**src/rtl/conv_window_feeder_if.sv**
```systemverilog
// Window output bus of the convolution feeder.
// Carries one packed image window plus the packed filter, the valid/ready
// handshake and the (row, col) position of the window.
//   master : the feeder (drives window, filter, valid, row, col; samples ready)
//   slave  : the conv unit (samples everything; drives ready)
interface conv_window_feeder_if #(
    parameter int unsigned N   = 8,
    parameter int unsigned FIL = 3
);
    localparam int unsigned OUT = FIL * FIL * N;

    logic           win_valid;
    logic           win_ready;
    logic [OUT-1:0] i_out;
    logic [OUT-1:0] f_out;
    logic [4:0]     win_row;
    logic [4:0]     win_col;

    modport master (
        output win_valid,
        input  win_ready,
        output i_out,
        output f_out,
        output win_row,
        output win_col
    );

    modport slave (
        input  win_valid,
        output win_ready,
        input  i_out,
        input  f_out,
        input  win_row,
        input  win_col
    );
endinterface

```
**src/rtl/conv_window_feeder.sv**
```systemverilog
// Producer side of the 3x3 convolution datapath.
// Loads the filter once per frame, then sweeps every valid window position of an
// IMG x IMG image, presenting one packed window per valid/ready handshake. Within
// a row only the new rightmost column is fetched; the other columns are shifted.
// Ports:
//   clk_i, rst_i      : clock, synchronous active-high reset
//   start_i           : begin a frame (sampled in idle only)
//   base_addr_i       : image base address, latched on start
//   img_addr_o        : image memory read address (data returns one cycle later)
//   img_rdata_i       : image memory read data
//   fil_addr_o        : filter memory read address (data returns one cycle later)
//   fil_rdata_i       : filter memory read data
//   busy_o            : high from start acceptance until end of frame
//   done_o            : one-cycle pulse at end of frame
//   win_io            : window bus (packed window/filter, handshake, row/col)
// Element (i,j) of a packed window sits at bits [(FIL*i+j)*N +: N].
module conv_window_feeder #(
    parameter int unsigned N    = 8,
    parameter int unsigned M_AW = 13,
    parameter int unsigned F_AW = 4,
    parameter int unsigned FIL  = 3,
    parameter int unsigned IMG  = 28,
    parameter int unsigned OUT  = FIL * FIL * N
) (
    input  logic                   clk_i,
    input  logic                   rst_i,
    input  logic                   start_i,
    input  logic [M_AW-1:0]        base_addr_i,
    output logic [M_AW-1:0]        img_addr_o,
    input  logic [N-1:0]           img_rdata_i,
    output logic [F_AW-1:0]        fil_addr_o,
    input  logic [N-1:0]           fil_rdata_i,
    output logic                   busy_o,
    output logic                   done_o,
    conv_window_feeder_if.master   win_io
);

    localparam int unsigned NE = FIL * FIL;
    localparam int unsigned CW = $clog2(NE + 1);

    localparam logic [2:0] StIdle    = 3'd0;
    localparam logic [2:0] StLoadF   = 3'd1;
    localparam logic [2:0] StLoadW   = 3'd2;
    localparam logic [2:0] StPresent = 3'd3;
    localparam logic [2:0] StFin     = 3'd4;

    logic [2:0]      state_q, state_d;
    logic [CW-1:0]   cnt_q, cnt_d;
    logic [M_AW-1:0] base_q, base_d;
    logic [4:0]      r_q, r_d;
    logic [4:0]      c_q, c_d;
    logic [OUT-1:0]  i_win_q, i_win_d;
    logic [OUT-1:0]  f_win_q, f_win_d;
    logic [M_AW-1:0] img_addr_q, img_addr_d;
    logic [F_AW-1:0] fil_addr_q, fil_addr_d;
    logic            valid_q, valid_d;
    logic            busy_q, busy_d;
    logic            done_q, done_d;

    // Address of window element (i,j) for the window at (r,c); wraps at M_AW bits.
    function automatic logic [M_AW-1:0] pix_addr(input logic [M_AW-1:0] base,
                                                 input logic [4:0]      r,
                                                 input logic [4:0]      c,
                                                 input int unsigned     i,
                                                 input int unsigned     j);
        int unsigned off;
        off = (32'(r) + i) * IMG + 32'(c) + j;
        return base + M_AW'(off);
    endfunction

    always_comb begin
        int unsigned cur;
        int unsigned nxt;
        int unsigned prv;

        state_d    = state_q;
        cnt_d      = cnt_q;
        base_d     = base_q;
        r_d        = r_q;
        c_d        = c_q;
        i_win_d    = i_win_q;
        f_win_d    = f_win_q;
        img_addr_d = img_addr_q;
        fil_addr_d = fil_addr_q;
        valid_d    = valid_q;
        busy_d     = busy_q;
        done_d     = 1'b0;

        // Cycle cnt issues address cnt and captures the data of address cnt-1.
        cur = 32'(cnt_q);
        nxt = cur + 1;
        prv = cur - 1;

        unique case (state_q)
            StIdle: begin
                if (start_i) begin
                    base_d     = base_addr_i;
                    busy_d     = 1'b1;
                    r_d        = '0;
                    c_d        = '0;
                    cnt_d      = '0;
                    fil_addr_d = '0;
                    state_d    = StLoadF;
                end
            end

            StLoadF: begin
                if (cur != 0) begin
                    f_win_d[prv*N +: N] = fil_rdata_i;
                end
                if (nxt < NE) begin
                    fil_addr_d = F_AW'(nxt);
                end
                if (cur == NE) begin
                    cnt_d      = '0;
                    img_addr_d = pix_addr(base_q, r_q, c_q, 0, 0);
                    state_d    = StLoadW;
                end else begin
                    cnt_d = cnt_q + 1'b1;
                end
            end

            StLoadW: begin
                if (c_q == '0) begin
                    // Full load, i-major then j.
                    if (cur != 0) begin
                        i_win_d[prv*N +: N] = img_rdata_i;
                    end
                    if (nxt < NE) begin
                        img_addr_d = pix_addr(base_q, r_q, c_q, nxt / FIL, nxt % FIL);
                    end
                    if (cur == NE) begin
                        cnt_d   = '0;
                        valid_d = 1'b1;
                        state_d = StPresent;
                    end else begin
                        cnt_d = cnt_q + 1'b1;
                    end
                end else begin
                    // Slide: window already shifted, fill the rightmost column.
                    if (cur != 0) begin
                        i_win_d[(prv * FIL + FIL - 1) * N +: N] = img_rdata_i;
                    end
                    if (nxt < FIL) begin
                        img_addr_d = pix_addr(base_q, r_q, c_q, nxt, FIL - 1);
                    end
                    if (cur == FIL) begin
                        cnt_d   = '0;
                        valid_d = 1'b1;
                        state_d = StPresent;
                    end else begin
                        cnt_d = cnt_q + 1'b1;
                    end
                end
            end

            StPresent: begin
                if (valid_q && win_io.win_ready) begin
                    valid_d = 1'b0;
                    cnt_d   = '0;
                    if (32'(c_q) < IMG - FIL) begin
                        c_d = c_q + 5'd1;
                        for (int unsigned i = 0; i < FIL; i++) begin
                            for (int unsigned j = 0; j < FIL - 1; j++) begin
                                i_win_d[(i * FIL + j) * N +: N] =
                                    i_win_q[(i * FIL + j + 1) * N +: N];
                            end
                        end
                        img_addr_d = pix_addr(base_q, r_q, c_q + 5'd1, 0, FIL - 1);
                        state_d    = StLoadW;
                    end else if (32'(r_q) < IMG - FIL) begin
                        c_d        = '0;
                        r_d        = r_q + 5'd1;
                        img_addr_d = pix_addr(base_q, r_q + 5'd1, 5'd0, 0, 0);
                        state_d    = StLoadW;
                    end else begin
                        busy_d  = 1'b0;
                        done_d  = 1'b1;
                        state_d = StFin;
                    end
                end
            end

            StFin: begin
                state_d = StIdle;
            end

            default: begin
                state_d = StIdle;
            end
        endcase
    end

    always_ff @(posedge clk_i) begin
        if (rst_i) begin
            state_q    <= StIdle;
            cnt_q      <= '0;
            base_q     <= '0;
            r_q        <= '0;
            c_q        <= '0;
            i_win_q    <= '0;
            f_win_q    <= '0;
            img_addr_q <= '0;
            fil_addr_q <= '0;
            valid_q    <= 1'b0;
            busy_q     <= 1'b0;
            done_q     <= 1'b0;
        end else begin
            state_q    <= state_d;
            cnt_q      <= cnt_d;
            base_q     <= base_d;
            r_q        <= r_d;
            c_q        <= c_d;
            i_win_q    <= i_win_d;
            f_win_q    <= f_win_d;
            img_addr_q <= img_addr_d;
            fil_addr_q <= fil_addr_d;
            valid_q    <= valid_d;
            busy_q     <= busy_d;
            done_q     <= done_d;
        end
    end

    assign img_addr_o       = img_addr_q;
    assign fil_addr_o       = fil_addr_q;
    assign busy_o           = busy_q;
    assign done_o           = done_q;
    assign win_io.win_valid = valid_q;
    assign win_io.i_out     = i_win_q;
    assign win_io.f_out     = f_win_q;
    assign win_io.win_row   = r_q;
    assign win_io.win_col   = c_q;

endmodule
```
**src/flat_wrapper.sv**
```systemverilog
// flat-port wrapper written by rule: the top's interface ports become plain ports
module conv_window_feeder_flat 
#(
    parameter int unsigned N    = 8,
    parameter int unsigned M_AW = 13,
    parameter int unsigned F_AW = 4,
    parameter int unsigned FIL  = 3,
    parameter int unsigned IMG  = 28,
    parameter int unsigned OUT  = FIL * FIL * N
)
  (clk_i, rst_i, start_i, base_addr_i, img_addr_o, img_rdata_i, fil_addr_o, fil_rdata_i, busy_o, done_o, win_io_win_valid, win_io_win_ready, win_io_i_out, win_io_f_out, win_io_win_row, win_io_win_col);
  conv_window_feeder_if #(.N(N), .FIL(FIL)) win_io_i ();
  input  logic clk_i;
  input  logic rst_i;
  input  logic start_i;
  input  logic [M_AW-1:0] base_addr_i;
  output logic [M_AW-1:0] img_addr_o;
  input  logic [N-1:0] img_rdata_i;
  output logic [F_AW-1:0] fil_addr_o;
  input  logic [N-1:0] fil_rdata_i;
  output logic busy_o;
  output logic done_o;
  output wire logic [$bits(win_io_i.win_valid)-1:0] win_io_win_valid;
  input wire logic [$bits(win_io_i.win_ready)-1:0] win_io_win_ready;
  output wire logic [$bits(win_io_i.i_out)-1:0] win_io_i_out;
  output wire logic [$bits(win_io_i.f_out)-1:0] win_io_f_out;
  output wire logic [$bits(win_io_i.win_row)-1:0] win_io_win_row;
  output wire logic [$bits(win_io_i.win_col)-1:0] win_io_win_col;
  assign win_io_win_valid = win_io_i.win_valid;
  assign win_io_i.win_ready = win_io_win_ready;
  assign win_io_i_out = win_io_i.i_out;
  assign win_io_f_out = win_io_i.f_out;
  assign win_io_win_row = win_io_i.win_row;
  assign win_io_win_col = win_io_i.win_col;
  conv_window_feeder #(.N(N), .M_AW(M_AW), .F_AW(F_AW), .FIL(FIL), .IMG(IMG), .OUT(OUT)) u_core (.clk_i(clk_i), .rst_i(rst_i), .start_i(start_i), .base_addr_i(base_addr_i), .img_addr_o(img_addr_o), .img_rdata_i(img_rdata_i), .fil_addr_o(fil_addr_o), .fil_rdata_i(fil_rdata_i), .busy_o(busy_o), .done_o(done_o), .win_io(win_io_i));
endmodule
```
**config.mk**
```make
export PLATFORM = asap7
export DESIGN_NAME = conv_window_feeder_flat
export DESIGN_NICKNAME = d
export VERILOG_FILES = /design/src/rtl/conv_window_feeder_if.sv /design/src/rtl/conv_window_feeder.sv /design/src/flat_wrapper.sv
export SDC_FILE = /design/constraint.sdc
export NUM_CORES = 1
export LEC_CHECK = 0
export BUFFER_PORTS_ARGS = -buffer_cell BUFx2_ASAP7_75t_R
export CORE_ASPECT_RATIO = 0.7
export CORE_MARGIN = 1
export CORE_UTILIZATION = 50
export CORNER = TC
export CTS_CLUSTER_SIZE = 24
export DETAILED_ROUTE_END_ITERATION = 10
export GPL_TIMING_DRIVEN = 1
export PLACE_DENSITY = 0.81
export SLEW_MARGIN = 20
export SYNTH_ARGS = -nofsm -noshare
export SYNTH_HDL_FRONTEND = slang
export SYNTH_SLANG_ARGS = --single-unit
```
**constraint.sdc**
```tcl
# times in ps, capacitances in fF
create_clock -name clk_i -period 864 [get_ports clk_i]
set_clock_uncertainty 20 [all_clocks]
set_input_delay 86.4 -clock clk_i [delete_from_list [all_inputs] [get_ports clk_i]]
set_output_delay 86.4 -clock clk_i [all_outputs]
set_load 10 [all_outputs]
```
==> results of run 1 <==
[worst min-delay path by stage]
| stage | start | endpoint | slack (ps) | cells after the start |
|---|---|---|---|---|
| 2_1_floorplan | u_core.img_addr_o[10] | u_core.img_addr_o[10] | 39 | 1 |
| 3_3_place_gp | u_core.win_io.i_out[1] | u_core.win_io.i_out[1] | 45 | 2 |
| 3_5_place_dp | u_core.win_io.i_out[1] | u_core.win_io.i_out[1] | 45 | 2 |
| 4_1_cts | base_addr_i[0] | u_core.base_q[0] | 15 | 2 |
| 5_1_grt | base_addr_i[0] | u_core.base_q[0] | 13 | 2 |
| 6_report | base_addr_i[2] | u_core.base_q[2] | 16 | 2 |
[critical path: cells and delay by family (launching register included)]
kind | cells | cell delay, ps
adders and majority gates | 8 | 305
AOI/OAI and AO/OA | 8 | 227
buffers and inverters | 5 | 116
and+or+nand+nor | 3 | 94
DFF | 1 | 58
xor gates and xnor gates | 1 | 31
[final cells by class]
cell class                      count  area [um2]  area share (%)
Multi-Input combinational cell   1063       120.8           53.87
Sequential cell                   194       56.57           25.23
Timing Repair Buffer              272       21.08           9.402
Inverter                          279       12.58           5.612
Clock buffer                       19       5.817           2.594
Clock inverter                     13       3.835           1.710
Tap cell                          122       3.558           1.587
[layer usage]
| layer | GRT usage [%] | vias to the layer above |
|---|---|---|
| M1 | - | 5723 |
| M2 | 29.42 | 8206 |
| M3 | 22.61 | 1417 |
| M4 | 4.286 | 189 |
| M5 | 2.739 | 4 |
| M6 | 0 | 0 |
| M7 | 0 | - |
[stage by stage]
| step | TNS [ps] | setup WS, ps | util, % | hold WS (ps) |
|---|---|---|---|---|
| final | -2.159 | -2.159 | 57.43 | 16.19 |
| after global routing | -36.81 | -23.01 | 57.43 | 12.70 |
| after CTS | 0 | 0.001887 | 57.09 | 14.93 |
| after detailed placement | -64.81 | -19.13 | 54.37 | 45.10 |
| after global placement | -3.372 | -3.372 | 54.37 | 45.15 |
| after floorplan | -224.8 | -54.42 | - | 38.98 |
[cell usage in the layout, fill, tap and decap left out, types with 11 or more instances in the layout]
| cell type | count |
|---|---|
| OA21x2 | 72 |
| OAI22x1 | 17 |
| XOR2x2 | 22 |
| AND3x1 | 86 |
| INVx1 | 268 |
| OR2x2 | 32 |
| OR3x1 | 62 |
| NAND2x1 | 159 |
| BUFx16f | 16 |
| MAJx2 | 21 |
| BUFx3 | 61 |
| XNOR2x2 | 64 |
| FAx1 | 56 |
| OR4x1 | 11 |
| OA211x2 | 113 |
| NOR2x1 | 76 |
| DFFHQNx1 | 194 |
| AO21x1 | 78 |
| AO221x1 | 56 |
| BUFx2 | 207 |
| AND2x2 | 52 |
| OAI21x1 | 13 |
[sequential cells by signal, summed over array words and instances, names as in the netlist]
name and count:
u_core.base_q 13, u_core.busy_o 1, u_core.cnt_q 4, u_core.done_o 1
u_core.fil_addr_o 4, u_core.img_addr_o 13, u_core.state_q 3, u_core.win_io.f_out 72
u_core.win_io.i_out 72, u_core.win_io.win_col 5, u_core.win_io.win_row 5, u_core.win_io.win_valid 1
[synthesized netlist by cell type, drive strengths merged, types with 53 or more instances]
cell	count	area share, %
AO21	82	3.6
NAND2	161	7.2
OA21	72	3.7
AO221	56	4.1
OA211	113	6.7
DFFHQN	194	29
OR3	63	2.8
AND3	86	3.8
BUF	103	4.2
AND2	53	2.3
XNOR2	67	5.5
NOR2	76	3.4
FA	56	5.8
INV	279	6.3
[repair_timing]
item | CTS | global route
pin swaps | 10 | 23
setup buffers | 10 | 14
resized for setup | 2 | 6
endpoints found under the setup margin | 6 | 6
[cells by family (layout without fill, tap and decap cells)]
family,Yosys count,in the layout,synth area share (%)
and+or+nand+nor,498,498,22.58
AOI/OAI and AO/OA,399,399,23.93
buffers and inverters,382,583,10.49
DFF,194,194,28.60
xor gates and xnor gates,89,89,7.238
adders and majority gates,77,77,7.171
[report_power, final]
group	internal [mW]	switching, mW
clock	0.159	0.137
sequential	0.278	0.00908
combinational	0.0652	0.0915
total	0.502	0.237
==> run_results.csv, run 1 <==
group,metric,value,unit
run_status,status,"complete, but fails checks",
run_status,violations,"setup timing",
worst_setup_path,critPathMaxStageDelay,71,ps
worst_setup_path,reg2regPathDepth,25,
placed_design,hpwl,3652,um
timing,min_period,866.2,ps
clock_tree,cts_tree,"built",
floorplanning,start_util,50.67,%
grt,grt_usage,12.04,%
worst_setup_path,critical_path.endpoint,"u_core.img_addr_o[12]",
timing,period_share,100.2,%
clock_tree,cts_inserted_buffers,17,
clock_tree,cts.sinks,194,
worst_setup_path,critPathLaunch,"u_core.cnt_q[0]",
worst_setup_path,crit_path_top_delay_cell,"FAx1",
routing,dr_total_vias,15540,
clock_tree,clk_latency,82,ps
floorplanning,coreArea,390.4,um2
placed_design,place_inst,1906,
worst_setup_path,critical_path_arrival,917,ps
timing,worst_slew_pin_slew,232.7,ps
synth,syn_inst,1639,
routing,wl_m2,1730,um
timing,setup_violations,1,
synth,synth_area,197.8,um2
timing,grt_setup_unrepaired,"true",
clock_tree,path_clk_slew,16,ps
grt,grt_pass1_vias,14010,
pwr,power,0.7397,mW
cells_and_area,fin_cells,1962,
routing,via_per_inst,7.920,
timing,drv_slew,0,
synth,ys_seq_area_share,28.60,%
cells_and_area,final_cell_area,224.2,um2
worst_setup_path,critPathLaunchType,"flop",
cells_and_area,layout-drive-gt1-share,38.91,%
routing,drt_iter0_markers,552,
synth,synth_nets,1728,
hold_path,hold_class,"primary input to flop",
placed_design,port_buffers,206,
grt,overflow,0,
grt,grt_pass1_wl,7423,um
pwr,vdd_drop_max,1999,uV
routing,dr_wl_m3,2208,um
routing,highest_layer,"M6",
routing,post_drt_wl_per_cell,2.489,um
cells_and_area,syn_to_final_growth,13.35,%
worst_setup_path,end_kind,"flop",
cells_and_area,nets,1916,
floorplanning,dieArea,480.5,um2
worst_setup_path,cp_max_fo,10,
synth,synth_ff_type,"DFFHQNx1",
floorplanning,dieWidth,25.77,um
clock_tree,htreeDepth,4,
routing,wl,4883,um
timing,fmax,1155,MHz
worst_setup_path,critPathMostFrequentCell,"FAx1",
synth,syn-mean-instance-area,0.1207,um2
timing,hold_viol_final,0,
cells_and_area,n_antenna_cell,0,
timing,slew_headroom,27.27,%
worst_setup_path,required,915,ps
routing,firstDrtPassIters,4,
worst_setup_path,rrSetupSlack,-2,ps
routing,m4_length,789,um
clock_tree,cts_hold_buf,0,
pwr,p_leak,232.7,nW
worst_setup_path,timing.rr.end,"u_core.img_addr_o[12]",
synth,async_reset_ff_share,0,%
grt,grt_max_degree,104,
floorplanning,ios,207,
clock_tree,clock_path_buffers,2,
worst_setup_path,path_class,"flop to flop",
worst_setup_path,reg2reg_from,"u_core.cnt_q[0]",
placed_design,place_area,212.3,um2
floorplanning,die_height,18.64,um
floorplanning,num_rows,61,
synth,netlist-cell-type-count,51,
clock_tree,cts_root_buf,"BUFx8",
run,maxCapViolCount,0,
placed_design,gp_congestion,0.6245,
synth,yosysWarnings,1,
cells_and_area,nFillCells,1920,
timing,finalWorstSetupSlack,-2.159,ps
pwr,cellPowerDensity,3299,nW/um2
synth,ys_ff_latch,194,
routing,drc,0,
routing,drtAntennaViolNets,0,
No activity file was read; power rests on OpenSTA's default activity.
==> run 2, diff against run 1 <==
BUFFER_PORTS_ARGS = -buffer_cell BUFx3_ASAP7_75t_R   (was -buffer_cell BUFx2_ASAP7_75t_R)
SKIP_LAST_GASP = 1   (was unset)
==> run_results.csv, run 2 (synthesized netlist as in run 1, its figures left out) <==
group,metric,value,unit
hold_path,whs_path_depth,2,
routing,drt_iter0_markers,530,
routing,dr_wl_m3,2295,um
grt,overflow,0,
timing,fmax,1143,MHz
timing,min_period,875.1,ps
pwr,power,0.7368,mW
worst_setup_path,worst-path-buf-inv,4,
timing,fin_setup_tns,-15.41,ps
worst_setup_path,reg2regPathDepth,24,
floorplanning,num_rows,61,
worst_setup_path,critPathLaunchType,"flop",
run_status,violations,"setup timing",
worst_setup_path,rrSetupSlack,-11,ps
timing,worst_slew_pin_slew,240.4,ps
clock_tree,clock_path_buffers,2,
floorplanning,coreArea,390.4,um2
run_status,status,"complete, but fails checks",
worst_setup_path,end_kind,"flop",
timing,slew_headroom,24.86,%
grt,grt_usage,12.23,%
routing,drtAntennaViolNets,0,
worst_setup_path,reg2reg_from,"u_core.cnt_q[0]",
worst_setup_path,cp.depth,24,
floorplanning,dieWidth,25.77,um
clock_tree,cts_tree,"built",
cells_and_area,nFillCells,1900,
worst_setup_path,critPathLaunch,"u_core.cnt_q[0]",
worst_setup_path,timing.rr.end,"u_core.img_addr_o[12]",
clock_tree,cts_root_buf,"BUFx8",
cells_and_area,layout_common_cells,"INVx1 (269), BUFx3 (268), DFFHQNx1 (194)",
cells_and_area,syn_to_final_growth,15.25,%
pwr,power_frac_seq,38.9,%
timing,period_share,101.3,%
floorplanning,start_util,50.67,%
placed_design,gp_congestion,0.6297,
routing,wl_m2,1833,um
placed_design,place_area,215.1,um2
timing,drv_slew,0,
worst_setup_path,critPathMostFrequentCell,"FAx1",
pwr,power.share.switching,32.85,%
run,maxCapViolCount,0,
worst_setup_path,critical_path.endpoint,"u_core.img_addr_o[12]",
floorplanning,dieArea,480.5,um2
pwr,p_leak,244.9,nW
clock_tree,path_clk_slew,18,ps
pwr,combPwrFrac,21.8,%
cells_and_area,nets,1916,
timing,finalWorstSetupSlack,-11.13,ps
routing,wl,4952,um
worst_setup_path,path_class,"flop to flop",
worst_setup_path,critPathMaxStageDelay,75,ps
clock_tree,cts.sinks,194,
pwr,p_int,0.4945,mW
timing,grt_setup_unrepaired,"true",
pwr,vdd_drop_max,1767,uV
floorplanning,die_height,18.64,um
clock_tree,clk_latency,85,ps
routing,m4_length,695,um
clock_tree,htreeDepth,4,
placed_design,hpwl,3665,um
routing,dr_total_vias,15660,
worst_setup_path,crit_path_top_delay_cell,"FAx1",
cells_and_area,n_antenna_cell,0,
worst_setup_path,required,915,ps
worst_setup_path,cp_top_family,"adder cells",
timing,hold_viol_final,0,
routing,post_drt_wl_per_cell,2.525,um
placed_design,port_buffers,206,
floorplanning,ios,207,
routing,via_per_inst,7.987,
clock_tree,cts_inserted_buffers,17,
cells_and_area,layout-drive-gt1-share,38.93,%
grt,grt_pass1_vias,14140,
worst_setup_path,critical_path_arrival,926,ps
timing,setup_violations,2,
cells_and_area,final_common_cell,"INVx1",
pwr,pwr-share-clk,39.4,%
routing,drc,0,
worst_setup_path,cp_max_fo,7,
pwr,switchingPower,0.2420,mW
cells_and_area,final_cell_area,228.0,um2
grt,grt_max_degree,122,
worst_setup_path,path_cells,"BUFx3 -> OR3x1 -> NAND2x1 -> FAx1 -> FAx1 -> INVx1 -> FAx1 -> BUFx3 -> FAx1 -> XOR2x2 -> AND3x1 -> INVx1 -> AO21x1 -> OAI21x1 -> XNOR2x2 -> AO21x1 -> AO21x1 -> OA21x2 -> FAx1 -> FAx1 -> OR2x2 -> OA211x2 -> AO21x1 -> AO221x1",
pwr,cellPowerDensity,3232,nW/um2
routing,firstDrtPassIters,4,
hold_path,hold_class,"primary input to flop",
grt,grt_pass1_wl,7527,um
run 2: per-layer routing:
metal / GRT usage (%) / vias up
M1: - / 5721
M2: 30.13 / 8492
M3: 23.62 / 1277
M4: 3.696 / 171
M5: 2.329 / 2
M6: 0 / 0
M7: 0 / -
run 2: stage by stage:
stage,utilization [%],setup slack [ps],hold WS (ps),std cells
2_1_floorplan,-,-54.42,38.98,1639
3_3_place_gp,55.10,-39.12,45.17,1905
3_5_place_dp,55.10,-60.58,45.12,1905
4_1_cts,58.14,-0.2697,13.70,1950
5_1_grt,58.39,-39.31,10.82,1961
6_report,58.39,-11.13,14.10,1961
run 2: final cells by class:
class                      instances  area [um2]  area share, %
multi-input combinational       1063       120.8          52.96
inverter                         279       12.55          5.506
clock buffer                      17       5.307          2.328
clock inverter                    14       5.103          2.238
tap                              122       3.558          1.560
timing repair buffer             272       24.14          10.59
sequential                       194       56.57          24.81
run 2: how the worst min path moves through the flow:
stage	start	endpoint	slack (ps)
2_1_floorplan	u_core.img_addr_o[10]	u_core.img_addr_o[10]	39
3_3_place_gp	u_core.win_io.i_out[1]	u_core.win_io.i_out[1]	45
3_5_place_dp	u_core.win_io.i_out[48]	u_core.win_io.i_out[48]	45
4_1_cts	base_addr_i[2]	u_core.base_q[2]	14
5_1_grt	base_addr_i[0]	u_core.base_q[0]	11
6_report	base_addr_i[2]	u_core.base_q[2]	14
run 2: worst reg2reg max path: cells and delay by family, from the launching register on:
kind / cells / stage delay (ps)
AO/OA/AOI/OAI: 8 / 203
adder cells (fa/ha/maj): 6 / 267
XOR/XNOR: 2 / 91
flip-flops: 1 / 56
AND/OR/NAND/NOR: 4 / 125
buffers and inverters: 4 / 100
run 2: repair_timing:
| action | in CTS | in global routing |
|---|---|---|
| hold buffers | 0 | 0 |
| endpoints found under the setup margin | 6 | 5 |
| pin swaps | 9 | 18 |
| setup buffers | 14 | 11 |
| resized for setup | 5 | 1 |
run 2: power by group through the flow:
stage | registers, mW | logic, mW | clock network [mW]
6_report | 0.286 | 0.161 | 0.290
3_3_place_gp | 0.296 | 0.156 | 0
2_1_floorplan | 0.292 | 0.134 | 0
5_1_grt | 0.286 | 0.166 | 0.301
3_5_place_dp | 0.296 | 0.157 | 0
4_1_cts | 0.287 | 0.159 | 0.291
==> run 3, diff against run 2 <==
CELL_PAD_IN_SITES_DETAIL_PLACEMENT = 0   (was unset)
CELL_PAD_IN_SITES_GLOBAL_PLACEMENT = 1   (was unset)
CORE_UTILIZATION = 42   (was 50)
PLACE_DENSITY = 0.86   (was 0.81)
==> run_results.csv, run 3 (synthesized netlist as in run 1, its figures left out) <==
group,metric,value,unit
run_status,status,"complete, no violations",
floorplanning,coreArea,460.9,um2
clock_tree,path_clk_slew,16,ps
timing,min_period,848.4,ps
routing,wl,5091,um
hold_path,hp-start,"base_addr_i[0]",
floorplanning,dieArea,563.2,um2
clock_tree,cts_tree,"built",
floorplanning,dieWidth,27.94,um
timing,hold-worst-slack,13.74,ps
timing,setup_violations,0,
hold_path,hold_class,"primary input to flop",
floorplanning,start_util,42.92,%
grt,overflow,0,
cells_and_area,layout-drive-gt1-share,39.23,%
floorplanning,die_height,20.16,um
pwr,power,0.7550,mW
timing,grt_setup_unrepaired,"true",
worst_setup_path,critPathLaunchType,"flop",
pwr,p_leak,247.3,nW
hold_path,hold_end,"u_core.base_q[0]",
cells_and_area,fin_cells,2014,
worst_setup_path,end_kind,"flop",
clock_tree,cts_inserted_buffers,17,
clock_tree,clk_latency,85,ps
placed_design,hpwl,3808,um
timing,period_share,98.20,%
floorplanning,num_rows,66,
clock_tree,cts_root_buf,"BUFx8",
cells_and_area,n_antenna_cell,0,
hold_path,whs_path_depth,2,
cells_and_area,nFillCells,2360,
cells_and_area,syn_to_final_growth,15.54,%
worst_setup_path,timing.rr.end,"u_core.img_addr_o[12]",
routing,firstDrtPassIters,4,
worst_setup_path,critPathLaunch,"u_core.cnt_q[1]",
grt,grt_pass1_vias,13970,
clock_tree,clock_path_buffers,2,
worst_setup_path,rrSetupSlack,16,ps
timing,fin_setup_tns,0,ps
grt,grt_max_degree,124,
floorplanning,ios,207,
cells_and_area,nets,1924,
cells_and_area,layout_common_cells,"BUFx3 (273), INVx1 (268), DFFHQNx1 (194)",
worst_setup_path,critical_path_arrival,902,ps
grt,grt_usage,10.60,%
routing,post_drt_wl_per_cell,2.528,um
cells_and_area,final_common_cell,"BUFx3",
cells_and_area,multi_input_area,120.7,um2
placed_design,gp_congestion,0.5960,
routing,drc,0,
worst_setup_path,path_class,"flop to flop",
timing,hold_viol_final,0,
worst_setup_path,reg2reg_from,"u_core.cnt_q[1]",
timing,slew_headroom,21.10,%
run,maxCapViolCount,0,
pwr,vdd_drop_max,2009,uV
placed_design,place_inst,1953,
cells_and_area,final_cell_area,228.6,um2
cells_and_area,regArea,56.57,um2
routing,dr_total_vias,15670,
clock_tree,htreeDepth,4,
timing,fmax,1179,MHz
routing,drt_iter0_markers,453,
grt,grt_pass1_wl,7609,um
timing,worst_slew_pin_slew,252.5,ps
placed_design,place_area,216.8,um2
placed_design,port_buffers,206,
timing,drv_slew,0,
worst_setup_path,reg2regPathDepth,25,
worst_setup_path,required,917,ps
routing,via_per_inst,7.780,
worst_setup_path,cp_max_fo,5,
clock_tree,cts.sinks,194,
routing,drtAntennaViolNets,0,
pwr,cellPowerDensity,3303,nW/um2
==> run 3: changes by cell type in the layout (fill, tap and decap cells not counted), sizes merged <==
cell     before  now
BUF         289  301
INV         279  285
CKINVDC      14    5
==> run 3: worst max-delay path by stage <==
| stage | slack (ps) | end | cells after the start |
|---|---|---|---|
| 2_1_floorplan | -54 | u_core.img_addr_o[12] | 24 |
| 3_3_place_gp | -8 | u_core.img_addr_o[12] | 25 |
| 3_5_place_dp | -25 | u_core.img_addr_o[12] | 25 |
| 4_1_cts | 0.05 | u_core.img_addr_o[12] | 25 |
| 5_1_grt | -16 | u_core.img_addr_o[12] | 25 |
| 6_report | 16 | u_core.img_addr_o[12] | 25 |
==> run 3: metal layers <==
layer	up-vias	track usage (%)	wire length (um)
M1	5739	-	-
M2	8583	26.51	2002
M3	1173	19.32	2267
M4	173	3.724	674
M5	0	2.361	147
M6	0	0	0
M7	-	0	0
==> run 3: area by class of cell <==
cell class	count	share of cell area (%)
Multi-Input combinational cell	1063	52.82
Tap cell	166	2.118
Sequential cell	194	24.75
Clock buffer	21	2.883
Inverter	279	5.499
Timing Repair Buffer	280	10.88
Clock inverter	11	1.046
==> run 3: repair_timing <==
action / 4_1_cts / 5_1_grt
gates resized for setup: 2 / 8
pin swaps: 10 / 28
endpoints found under the setup margin: 6 / 5
setup buffers: 10 / 19
hold buffers: 0 / 0
==> run 3: power by group <==
group / internal [mW] / total [mW] / leakage (nW) / switching (mW)
Sequential: 0.278 / 0.288 / 42.6 / 0.00954
Clock: 0.175 / 0.305 / 12.4 / 0.130
Combinational: 0.0697 / 0.162 / 192 / 0.0926
Total: 0.522 / 0.755 / 247 / 0.232
==> run 3: critical path: stages (launching register included) <==
cell and delay (ps):
DFFHQNx1 56, BUFx3 25, BUFx6f 20, OAI21x1 18
NAND2x1 18, FAx1 33, FAx1 62, INVx1 27
FAx1 73, OA21x2 35, OA22x2 31, FAx1 55
BUFx3 28, XNOR2x2 31, FAx1 18, INVx1 19
FAx1 30, AO21x1 29, AO21x1 21, OA21x2 20
FAx1 32, FAx1 24, OR2x2 28, OA211x2 38
AO21x1 21, AO221x1 28
==> run 3: stage by stage <==
stage	setup slack (ps)	utilization, %
after floorplan	-54.42	-
after global placement	-8.284	47.04
after detailed placement	-25.12	47.04
after CTS	0.05174	49.19
after global routing	-15.62	49.59
final	15.56	49.59
